**src/rtl/sram_ctrl_pkg.sv**
```systemverilog
// Shared types and sizing helpers for the asynchronous SRAM arbiter.
package sram_ctrl_pkg;

  localparam int ADDR_W = 20;
  localparam int DATA_W = 16;

  typedef enum logic [1:0] {
    IDLE,
    ACCESS,
    RECOVER
  } state_t;

  // Wait counter must hold WAIT_CYCLES and never collapse to zero bits.
  function automatic int wait_cnt_w(input int wait_cycles);
    int w;
    w = $clog2(wait_cycles + 1);
    return (w < 1) ? 1 : w;
  endfunction

endpackage

```
**src/rtl/sram_arbiter_rr.sv**
```systemverilog
// Two-way round-robin winner selection with a registered last-grant pointer.
module rr_arbiter2 (
  input  logic CLOCK_50,
  input  logic reset,
  input  logic req0,
  input  logic req1,
  input  logic grant_en,
  output logic grant_valid,
  output logic grant_sel,
  output logic last_grant
);

  always_comb begin
    grant_valid = req0 | req1;
    // Under contention the port that was not served last wins.
    if (req0 && req1) grant_sel = ~last_grant;
    else              grant_sel = req1;
  end

  always_ff @(posedge CLOCK_50) begin
    if (reset)         last_grant <= 1'b1;
    else if (grant_en) last_grant <= grant_sel;
  end

endmodule

```
**src/rtl/sram_arbiter.sv**
```systemverilog
// Round-robin two-port front end and strobe sequencer for the 1M x 16 async SRAM.
module sram_arbiter #(
  parameter int ADDR_W      = 20,
  parameter int DATA_W      = 16,
  parameter int WAIT_CYCLES = 1
) (
  input  logic              CLOCK_50,
  input  logic              reset,
  input  logic              req0,
  input  logic              req1,
  input  logic              we0,
  input  logic              we1,
  input  logic [ADDR_W-1:0] addr0,
  input  logic [ADDR_W-1:0] addr1,
  input  logic [DATA_W-1:0] wdata0,
  input  logic [DATA_W-1:0] wdata1,
  input  logic [1:0]        be0,
  input  logic [1:0]        be1,
  output logic              ack0,
  output logic              ack1,
  output logic [DATA_W-1:0] rdata,
  output logic [ADDR_W-1:0] SRAM_ADDR,
  output logic              SRAM_CE_N,
  output logic              SRAM_OE_N,
  output logic              SRAM_WE_N,
  output logic              SRAM_LB_N,
  output logic              SRAM_UB_N,
  output logic [DATA_W-1:0] sram_dq_out,
  output logic              sram_dq_oe,
  input  logic [DATA_W-1:0] sram_dq_in
);

  import sram_ctrl_pkg::*;

  localparam int CW = wait_cnt_w(WAIT_CYCLES);

  state_t          state;
  logic [CW-1:0]   wait_cnt;
  logic            lat_we;
  logic            lat_sel;

  logic            grant_valid;
  logic            grant_sel;
  logic            last_grant;
  logic            grant_en;

  logic              sel_we;
  logic [ADDR_W-1:0] sel_addr;
  logic [DATA_W-1:0] sel_wdata;
  logic [1:0]        sel_be;

  assign grant_en = (state == IDLE) && grant_valid;

  rr_arbiter2 u_arb (
    .CLOCK_50    (CLOCK_50),
    .reset       (reset),
    .req0        (req0),
    .req1        (req1),
    .grant_en    (grant_en),
    .grant_valid (grant_valid),
    .grant_sel   (grant_sel),
    .last_grant  (last_grant)
  );

  always_comb begin
    sel_we    = grant_sel ? we1    : we0;
    sel_addr  = grant_sel ? addr1  : addr0;
    sel_wdata = grant_sel ? wdata1 : wdata0;
    sel_be    = grant_sel ? be1    : be0;
  end

  // Strobes are launched from the winner's inputs on the grant edge so the
  // first ACCESS cycle already shows them; the latches cover later cycles.
  always_ff @(posedge CLOCK_50) begin
    if (reset) begin
      state       <= IDLE;
      wait_cnt    <= '0;
      lat_we      <= 1'b0;
      lat_sel     <= 1'b0;
      ack0        <= 1'b0;
      ack1        <= 1'b0;
      rdata       <= '0;
      SRAM_ADDR   <= '0;
      SRAM_CE_N   <= 1'b1;
      SRAM_OE_N   <= 1'b1;
      SRAM_WE_N   <= 1'b1;
      SRAM_LB_N   <= 1'b1;
      SRAM_UB_N   <= 1'b1;
      sram_dq_out <= '0;
      sram_dq_oe  <= 1'b0;
    end else begin
      case (state)
        IDLE: begin
          if (grant_valid) begin
            state     <= ACCESS;
            wait_cnt  <= CW'(WAIT_CYCLES);
            lat_we    <= sel_we;
            lat_sel   <= grant_sel;
            SRAM_ADDR <= sel_addr;
            SRAM_CE_N <= 1'b0;
            SRAM_OE_N <= sel_we;
            SRAM_WE_N <= ~sel_we;
            SRAM_LB_N <= ~sel_be[0];
            SRAM_UB_N <= ~sel_be[1];
            sram_dq_oe <= sel_we;
            if (sel_we) sram_dq_out <= sel_wdata;
          end
        end
        ACCESS: begin
          if (wait_cnt == '0) begin
            state     <= RECOVER;
            SRAM_CE_N <= 1'b1;
            SRAM_OE_N <= 1'b1;
            SRAM_WE_N <= 1'b1;
            SRAM_LB_N <= 1'b1;
            SRAM_UB_N <= 1'b1;
            if (!lat_we) rdata <= sram_dq_in;
            if (lat_sel) ack1 <= 1'b1;
            else         ack0 <= 1'b1;
          end else begin
            wait_cnt <= wait_cnt - CW'(1);
          end
        end
        RECOVER: begin
          state      <= IDLE;
          ack0       <= 1'b0;
          ack1       <= 1'b0;
          sram_dq_oe <= 1'b0;
        end
        default: state <= IDLE;
      endcase
    end
  end

endmodule

```
**config.mk**
```make
export PLATFORM = ihp-sg13g2
export DESIGN_NAME = sram_arbiter
export DESIGN_NICKNAME = d
export VERILOG_FILES = /design/src/rtl/sram_ctrl_pkg.sv /design/src/rtl/sram_arbiter_rr.sv /design/src/rtl/sram_arbiter.sv
export SDC_FILE = /design/constraint.sdc
export NUM_CORES = 1
export LEC_CHECK = 0
export ABC_AREA = 1
export BUFFER_PORTS_ARGS = -buffer_cell sg13g2_buf_2
export CAP_MARGIN = 20
export CORE_UTILIZATION = 40
export CTS_CLUSTER_DIAMETER = 100
export DETAILED_ROUTE_END_ITERATION = 6
export PLACE_DENSITY_LB_ADDON = 0.3
export SLEW_MARGIN = 20
export SYNTH_ARGS = -nofsm -noshare
export SYNTH_HDL_FRONTEND = slang
export SYNTH_SLANG_ARGS = --single-unit
```
**constraint.sdc**
```tcl
create_clock -name CLOCK_50 -period 1.3 [get_ports CLOCK_50]
set_input_delay 0.065 -clock CLOCK_50 [delete_from_list [all_inputs] [get_ports CLOCK_50]]
set_output_delay 0.065 -clock CLOCK_50 [all_outputs]
set_load 0.005 [all_outputs]
```
==> flow_metrics.env, run 1 <==
export IMPL_period_share_pct=93.2
export IMPL_drt_antenna_violating_nets=0
export IMPL_maxCapViolCount=0
export IMPL_worstSetupStartpointType="flip-flop"
export IMPL_fin_tns_setup_ns=0
export IMPL_worst_path_buf_inv=2
export IMPL_dp_hpwl_mm=12.1
export IMPL_p_per_area_nw_per_um2=586
export IMPL_clock_latency_ns=0.33
export IMPL_max_freq_ghz=0.826
export IMPL_gr_usage_all_layers_pct=9.40
export IMPL_rsz0062_at_grt="no"
export IMPL_cp_max_fo=8
export IMPL_fp_dieH_microns=157
export IMPL_cts_sinks=66
export IMPL_violations="fanout limit"
export IMPL_dr_wl_metal4_microns=893
export IMPL_max_stage_delay_ns=0.39
export IMPL_cts_path_max_buffers=2
export IMPL_grt_max_degree=17
export IMPL_core_area_sq_um=14200
export IMPL_post_drt_wl_per_cell_microns=22.8
export IMPL_drc=0
export IMPL_mostFrequentLayoutCells="buf_2, nand2_1, a21oi_1"
export IMPL_start_util_pct=41.6
export IMPL_die_x_microns=157
export IMPL_worstHoldPathType="in -> reg"
export IMPL_synth_area_top_cells="dfrbpq_1, a21oi_1, nand2_1"
export IMPL_final_setup_viol_count=0
export IMPL_drtIter0Drc=272
export IMPL_finalClockSkew_ns=0.00381
export IMPL_io_buffers=157
export IMPL_synth_top_area_share_pct=54.6
export IMPL_final_max_slew_violation_count=0
export IMPL_fin_nets=827
export IMPL_cp_cell_sequence="nand2_1, nand2_1, buf_2, nand2_1, o21ai_1, dlygate4sd3_1, o21ai_1"
export IMPL_yosys_warnings=1
export IMPL_synth_area_sq_um=5930
export IMPL_ys_ff_latch=66
export IMPL_rows=31
export IMPL_hold_viol_final=0
export IMPL_status="finished with violations"
export IMPL_critPathCaptureType="flip-flop"
export IMPL_drv_fanout=1
export IMPL_place_congestion=0.550
export IMPL_wirelength_mm=16.9
export IMPL_yosysTopAreaCell="dfrbpq_1"
export IMPL_ff2ff_setup_slack_ns=0.09
export IMPL_antenna_found_initial=0
export IMPL_critPathTopFamily="buffers and inverters"
export IMPL_root_buffer="buf_4"
export IMPL_tightest_slew_ns=0.225
export IMPL_final_common_cell="buf_2"
export IMPL_grt_overflow_total=0
export IMPL_tap_cells=0
export IMPL_yosysSeqAreaShare_pct=54.6
export IMPL_dieArea_sq_um=24600
export IMPL_fin_util_pct=67.5
export IMPL_setup_worst_path_class="reg -> reg"
export IMPL_area_growth_syn_to_layout_pct=62.0
export IMPL_arrival_ns=1.41
export IMPL_clk_pin_slew_ns=0.03
export IMPL_cts_made_buffers=17
export IMPL_crit_top_cell="nand2_1"
export IMPL_worstPathRequired_ns=1.50
export IMPL_vdd_drop_max_uv=14300
export IMPL_top_layer="Metal4"
export IMPL_cts_max_level=4
export IMPL_total_power_uw=5620
export IMPL_drt_metal2_wl_mm=9.08
export IMPL_diodes=0
export IMPL_synth_distinct_cells=20
export IMPL_grt_pass1_vias=3766
export IMPL_tritoncts="done"
export IMPL_netlist_instances=394
export IMPL_slowest_stage="dlygate4sd3_1"
export IMPL_wl_metal3_mm=6.91
export IMPL_fillers=687
export IMPL_num_vias=3750
export IMPL_slew_headroom_pct=91.0
export IMPL_drive_gt1_share_pct=25.2
export IMPL_fin_crit_ns=1.21
export IMPL_viasPerCell=5.06
export IMPL_ios=158
export IMPL_firstDrtPassIters=6
export IMPL_avgSynthCellArea_sq_um=15.0
export IMPL_p_leak_uw=0.369
export IMPL_grt_pass1_wl_mm=25.6
-- flip-flops by register name (all words and copies together) (netlist names) --
name	flops
SRAM_ADDR	20
rdata	16
sram_dq_out	16
state	2
SRAM_CE_N	1
SRAM_LB_N	1
SRAM_OE_N	1
SRAM_UB_N	1
SRAM_WE_N	1
ack0	1
ack1	1
lat_sel	1
lat_we	1
sram_dq_oe	1
u_arb.last_grant	1
wait_cnt	1
-- worst reg2reg max path, stage by stage, from the launching register on --
cell	delay [ns]
dfrbpq_1	0.18
nand2_1	0.05
nand2_1	0.12
buf_2	0.15
nand2_1	0.05
o21ai_1	0.05
dlygate4sd3_1	0.39
o21ai_1	0.09
-- per-stage QoR --
| stage | worst slack (ns) | hold WS [ns] | cell area, sq um | instances |
|---|---|---|---|---|
| 2_1_floorplan | 0.357 | 0.176 | 6400 | 459 |
| 3_3_place_gp | 0.156 | 0.242 | 7900 | 634 |
| 3_5_place_dp | 0.0683 | 0.253 | 7900 | 634 |
| 4_1_cts | 0.0563 | 0.00291 | 9520 | 736 |
| 5_1_grt | 0.0102 | 0.00710 | 9600 | 741 |
| 6_report | 0.0887 | 0.0159 | 9600 | 741 |
-- path summary, 6_finish.rpt --
| kind | startpoint | end | cells past startpoint |
|---|---|---|---|
| worst max-delay path | u_arb.last_grant | SRAM_LB_N | 7 |
| worst min-delay path | wdata0[14] | sram_dq_out[14] | 4 |
| worst max register to register | u_arb.last_grant | SRAM_LB_N | 7 |
| worst min register to register | rdata[13] | rdata[13] | 2 |
-- Yosys cell counts --
master,instances
buf_4,2
nor3_2,1
and2_1,1
a21o_1,1
dfrbpq_1,66
nand2_1,84
nor2_2,2
buf_8,2
nor3_1,4
nand3_1,3
nor2b_1,32
nor2_1,8
inv_2,2
buf_1,13
inv_1,39
a21oi_1,81
tiehi,1
buf_2,9
nand2b_1,3
o21ai_1,40
-- layout make-up --
type	count	area [sq um]	share of cell area [%]
Timing Repair Buffer	277	2990	31.1
Multi-Input combinational cell	260	2210	23.0
Clock buffer	17	392	4.08
Inverter	41	227	2.36
Sequential cell	66	3230	33.7
Tie cell	66	479	4.99
Clock inverter	14	76.2	0.794
-- power breakdown --
group,switching [uW],internal [uW]
Sequential,81.6,3030
Combinational,462,491
Clock,599,958
-- layer usage --
| layer | up-vias | track usage [%] |
|---|---|---|
| Metal5 | - | 0 |
| Metal1 | 1935 | - |
| Metal4 | 0 | 0.705 |
| Metal3 | 152 | 13.7 |
| Metal2 | 1663 | 24.4 |
-- kinds of logic (layout without fill, tap and decap cells) --
logic type             Yosys count  count (layout)  synth area share [%]
AO/OA/AOI/OAI                  122             122                  18.7
buffers and inverters           67             349                  8.08
flip-flops                      66              66                  54.6
other                            1              66                 0.122
AND/OR/NAND/NOR                138             138                  18.5
-- what timing repair did --
item,CTS,global route
gates resized for setup,0,3
endpoints found under the hold margin,51,3
setup endpoints to repair,0,10
hold buffers,71,3
setup buffers,0,2
Note: power is estimated with default switching activity, not from simulation.
==> run 2, diff against run 1 <==
--- a/config.mk
+++ b/config.mk
@@ -8,7 +8,7 @@
 export ABC_AREA = 1
 export BUFFER_PORTS_ARGS = -buffer_cell sg13g2_buf_2
 export CAP_MARGIN = 20
-export CORE_UTILIZATION = 40
+export CORE_UTILIZATION = 49
 export CTS_CLUSTER_DIAMETER = 100
 export DETAILED_ROUTE_END_ITERATION = 6
 export PLACE_DENSITY_LB_ADDON = 0.3
==> flow_metrics.env, run 2 (synthesis gave the netlist of run 1 again) <==
export IMPL_status="finished with violations"
export IMPL_violations="fanout limit"
export IMPL_gr_usage_all_layers_pct=11.4
export IMPL_maxCapViolCount=0
export IMPL_fp_dieH_microns=145
export IMPL_largest_register_ffs=20
export IMPL_final_common_cell="buf_2"
export IMPL_post_drt_wl_per_cell_microns=23.9
export IMPL_p_per_area_nw_per_um2=594
export IMPL_final_setup_viol_count=0
export IMPL_num_vias=3817
export IMPL_seqPwrFrac_pct=55.1
export IMPL_drive_gt1_share_pct=25.9
export IMPL_wirelength_mm=17.5
export IMPL_place_congestion=0.541
export IMPL_cp_max_fo=8
export IMPL_antenna_found_initial=0
export IMPL_final_max_slew_violation_count=0
export IMPL_grt_pass1_wl_mm=26.4
export IMPL_grt_pass1_vias=3685
export IMPL_netSwitchingPower_uw=1170
export IMPL_p_clk_share_pct=27.8
export IMPL_arrival_ns=1.45
export IMPL_hold_viol_final=0
export IMPL_worstPathRequired_ns=1.51
export IMPL_top_register="SRAM_ADDR"
export IMPL_ios=158
export IMPL_diodes=0
export IMPL_cts_max_level=4
export IMPL_vdd_drop_max_uv=13600
export IMPL_reg2reg_to="SRAM_ADDR[12]"
export IMPL_top_regs="SRAM_ADDR x20, rdata x16, sram_dq_out x16"
export IMPL_holdWs_ns=0.0142
export IMPL_finalClockSkew_ns=0.00375
export IMPL_comb_power_share_pct=17.2
export IMPL_die_x_microns=145
export IMPL_tightest_slew_ns=0.228
export IMPL_area_growth_syn_to_layout_pct=60.7
export IMPL_startpoint="state[0]"
export IMPL_period_share_pct=94.8
export IMPL_rows=28
export IMPL_fin_nets=821
export IMPL_cts_made_buffers=17
export IMPL_worstSetupStartpointType="flip-flop"
export IMPL_dp_hpwl_mm=12.0
export IMPL_tritoncts="done"
export IMPL_io_buffers=157
export IMPL_dieArea_sq_um=21000
export IMPL_reg2reg_from="state[0]"
export IMPL_clk_pin_slew_ns=0.03
export IMPL_holdPathEnd="sram_dq_out[1]"
export IMPL_max_freq_ghz=0.812
export IMPL_grt_max_degree=17
export IMPL_cts_sinks=66
export IMPL_pre_cts_ws_ns=0.125
export IMPL_fin_crit_ns=1.23
export IMPL_start_util_pct=51.2
export IMPL_p_leak_uw=0.215
export IMPL_root_buffer="buf_4"
export IMPL_worstHoldPathType="in -> reg"
export IMPL_critPathCaptureType="flip-flop"
export IMPL_clock_latency_ns=0.33
export IMPL_fin_util_pct=82.2
export IMPL_tap_cells=0
export IMPL_rr_worst_depth=8
export IMPL_power_internal_uw=4490
export IMPL_hold_depth=4
export IMPL_viasPerCell=5.19
export IMPL_setup_worst_path_class="reg -> reg"
export IMPL_drtIter0Drc=292
export IMPL_firstDrtPassIters=5
export IMPL_setup_slack_ns=0.0680
export IMPL_drc=0
export IMPL_grt_overflow_total=0
export IMPL_drt_antenna_violating_nets=0
export IMPL_core_area_sq_um=11600
export IMPL_cts_path_max_buffers=2
export IMPL_slew_headroom_pct=90.9
export IMPL_min_from="wdata0[1]"
export IMPL_power_share_switching_pct=20.7
export IMPL_drv_fanout=1
export IMPL_ff2ff_setup_slack_ns=0.07
export IMPL_mostFrequentLayoutCells="buf_2, nand2_1, a21oi_1"
-- run 2: cell count changes in the layout (fill, tap and decap cells not counted), sizes merged --
| cell | change |
|---|---|
| dlygate4sd3 | -6 |
-- run 2: power groups by stage --
stage                     clock (uW)  combinational, uW  sequential [uW]
after global placement             0                763             3130
after CTS                       1600                926             3110
after detailed placement           0                785             3130
after floorplan                    0                411             3130
after global routing            1700               1070             3130
final                           1570                970             3110
-- run 2: cell type report --
cell class	instances	area, sq um
fill	437	2060
clock inverter	14	76.2
clock buffer	17	392
timing repair buffer	271	2900
tie	66	479
sequential	66	3240
multi-input combinational	260	2210
inverter	41	232
-- run 2: through the flow --
| step | area, sq um | power, uW | cells | setup TNS [ns] |
|---|---|---|---|---|
| 4_1_cts | 9480 | 5630 | 734 | 0 |
| 5_1_grt | 9520 | 5890 | 735 | -0.00590 |
| 3_3_place_gp | 7900 | 3890 | 634 | 0 |
| 3_5_place_dp | 7900 | 3920 | 635 | 0 |
| 6_report | 9520 | 5660 | 735 | 0 |
| 2_1_floorplan | 6400 | 3540 | 459 | 0 |
-- run 2: metal layers --
| layer | vias to the layer above | track usage, % | routed length, microns |
|---|---|---|---|
| Metal2 | 1684 | 33.2 | 10100 |
| Metal5 | - | 0 | 10 |
| Metal4 | 2 | 1.42 | 1360 |
| Metal1 | 1935 | - | - |
| Metal3 | 196 | 13.7 | 6040 |
-- run 2: worst max-delay path: stages (launching register included) --
cell and delay (ns):
dfrbpq_1 0.19, inv_2 0.06, nand2_1 0.07, nor2_2 0.11, inv_4 0.08, buf_8 0.09, a21oi_1 0.07, a21oi_1 0.07
dlygate4sd3_1 0.38
-- run 2: what timing repair did --
| item | CTS | global route |
|---|---|---|
| setup endpoints to repair | 0 | 5 |
| hold buffers | 68 | 0 |
| setup buffers | 0 | 1 |
| resized for setup | 0 | 9 |
| hold endpoints to repair | 47 | 0 |
-- run 2: worst max-delay path by stage --
stage,depth (start not counted),end
2_1_floorplan,9,sram_dq_out[10]
3_3_place_gp,7,SRAM_ADDR[6]
3_5_place_dp,9,sram_dq_out[3]
4_1_cts,8,SRAM_ADDR[12]
5_1_grt,8,SRAM_ADDR[9]
6_report,8,SRAM_ADDR[12]
==> run 3, diff against run 2 <==
==> constraint.sdc (replaced) <==
create_clock -name CLOCK_50 -period 1.2 [get_ports CLOCK_50]
set_input_delay 0.06 -clock CLOCK_50 [delete_from_list [all_inputs] [get_ports CLOCK_50]]
set_output_delay 0.06 -clock CLOCK_50 [all_outputs]
set_load 0.005 [all_outputs]
==> flow_metrics.env, run 3 (synthesis gave the netlist of run 1 again) <==
export IMPL_power_share_switching_pct=20.9
export IMPL_seqPwrFrac_pct=55.1
export IMPL_core_area_sq_um=11600
export IMPL_max_freq_ghz=0.917
export IMPL_drc=0
export IMPL_ios=158
export IMPL_cts_max_level=4
export IMPL_fp_dieH_microns=145
export IMPL_die_x_microns=145
export IMPL_power_internal_uw=4840
export IMPL_area_growth_syn_to_layout_pct=60.3
export IMPL_drt_metal2_wl_mm=10.2
export IMPL_firstDrtPassIters=4
export IMPL_p_clk_share_pct=27.9
export IMPL_final_setup_viol_count=0
export IMPL_antenna_found_initial=0
export IMPL_clk_pin_slew_ns=0.04
export IMPL_wl_metal3_mm=6.10
export IMPL_p_per_area_nw_per_um2=644
export IMPL_cts_sinks=66
export IMPL_grt_max_degree=17
export IMPL_setup_slack_ns=0.110
export IMPL_grt_overflow_total=0
export IMPL_dr_wl_metal4_mm=1.80
export IMPL_io_buffers=157
export IMPL_comb_power_share_pct=17.0
export IMPL_drive_gt1_share_pct=25.6
export IMPL_drv_fanout=1
export IMPL_place_congestion=0.548
export IMPL_critPathCaptureType="flip-flop"
export IMPL_viasPerCell=5.24
export IMPL_wirelength_mm=18.1
export IMPL_worst_path_buf_inv=3
export IMPL_fin_tns_setup_ns=0
export IMPL_crit_top_cell="a21oi_1"
export IMPL_worstPathRequired_ns=1.39
export IMPL_cts_path_max_buffers=2
export IMPL_cp_cell_sequence="inv_1, nand2_1, nor2_2, inv_2, buf_1, a21oi_1, a21oi_1"
export IMPL_diodes=0
export IMPL_status="finished with violations"
export IMPL_top_register="SRAM_ADDR"
export IMPL_tightest_slew_ns=0.206
export IMPL_gr_usage_all_layers_pct=11.7
export IMPL_pre_cts_ws_ns=0.0998
export IMPL_clock_latency_ns=0.34
export IMPL_root_buffer="buf_4"
export IMPL_final_common_cell="buf_2"
export IMPL_drtIter0Drc=289
export IMPL_maxCapViolCount=0
export IMPL_slew_headroom_pct=91.8
export IMPL_top_regs="SRAM_ADDR x20, rdata x16, sram_dq_out x16"
export IMPL_worstHoldPathType="in -> reg"
export IMPL_cp_max_fo=8
export IMPL_grt_pass1_vias=3788
export IMPL_hold_viol_final=0
export IMPL_finalClockSkew_ns=0.00736
export IMPL_post_drt_wl_per_cell_microns=24.6
export IMPL_layout_area_seq_sq_um=3230
export IMPL_tap_cells=0
export IMPL_tritoncts="done"
export IMPL_rsz0062_at_grt="no"
export IMPL_slowest_stage="dfrbpq_1"
export IMPL_setup_worst_path_class="reg -> reg"
export IMPL_mostFrequentLayoutCells="buf_2, nand2_1, a21oi_1"
export IMPL_max_stage_delay_ns=0.21
export IMPL_arrival_ns=1.28
export IMPL_final_max_slew_violation_count=0
export IMPL_rows=28
export IMPL_fin_crit_ns=1.09
export IMPL_vdd_drop_max_uv=8650
export IMPL_final_cells=735
export IMPL_violations="fanout limit"
export IMPL_fillers=478
export IMPL_multiInputGateArea_sq_um=2210
export IMPL_num_vias=3850
export IMPL_cts_made_buffers=17
export IMPL_dieArea_sq_um=21000
export IMPL_dpl_cell_count=637
export IMPL_dp_hpwl_mm=12.1
export IMPL_grt_pass1_wl_mm=27.1
export IMPL_largest_register_ffs=20
export IMPL_start_util_pct=51.2
export IMPL_worstSetupStartpointType="flip-flop"
export IMPL_p_leak_uw=0.206
export IMPL_drt_antenna_violating_nets=0
export IMPL_critPathTopFamily="buffers and inverters"
export IMPL_period_share_pct=90.9
export IMPL_netSwitchingPower_uw=1280
export IMPL_fin_nets=821
[run 3: cell types whose count changed in the layout (fill, tap and decap cells not counted)]
cell / previous run / this run
dlygate4sd3_1: 68 / 66
buf_2: 164 / 163
inv_2: 2 / 3
inv_4: 1 / 0
dfrbpq_1: 65 / 66
buf_1: 38 / 41
dfrbpq_2: 1 / 0
[run 3: area by class of cell]
| class | count | area share (%) |
|---|---|---|
| multi-input cells | 260 | 23.3 |
| inverters | 41 | 2.41 |
| repair buffers | 271 | 30.3 |
| flip-flops and latches | 66 | 34.0 |
| clock buffers | 17 | 4.13 |
| clock inverters | 14 | 0.802 |
| tie cells | 66 | 5.04 |
[run 3: per-stage QoR]
step / utilization (%) / hold slack, ns / total power, uW / cell area [sq um]
after global placement: 68.4 / 0.236 / 4220 / 7930
after detailed placement: 68.4 / 0.238 / 4250 / 7930
after floorplan: - / 0.171 / 3830 / 6400
final: 82.0 / 0.0167 / 6120 / 9500
after CTS: 81.6 / 0.0000175 / 6070 / 9460
after global routing: 82.0 / 0.00253 / 6370 / 9500
[run 3: power groups by stage]
stage                     combinational (uW)  sequential, uW  clock, uW
after global routing                    1150            3390       1840
after floorplan                          445            3390          0
after CTS                                994            3370       1700
after global placement                   834            3390          0
final                                   1040            3370       1710
after detailed placement                 856            3390          0
[run 3: timing repair]
item	4_1_cts	5_1_grt
setup buffers	0	1
setup endpoints to repair	0	19
hold buffers	65	1
gates resized for setup	0	8
endpoints found under the hold margin	44	1
[run 3: final timing paths]
path,from,end,slack [ns],depth (start not counted)
worst max register to register,state[1],SRAM_ADDR[10],0.11,7
worst min-delay path,wdata0[9],sram_dq_out[9],0.02,4
worst min register to register,rdata[12],rdata[12],0.29,2
worst max-delay path,state[1],SRAM_ADDR[10],0.11,7
[run 3: per-layer routing]
layer	global-route usage, %	share of wire (%)	vias up
Metal1	-	-	1922
Metal2	33.5	56	1711
Metal3	13.7	34	217
Metal4	2.53	10	0
Metal5	0	0	-
[run 3: worst min-delay path: cells and delay by family]
family / cells / cell delay (ns)
buffers and inverters: 1 / 0.06
AOI/OAI and AO/OA: 1 / 0.07
and+or+nand+nor: 2 / 0.12
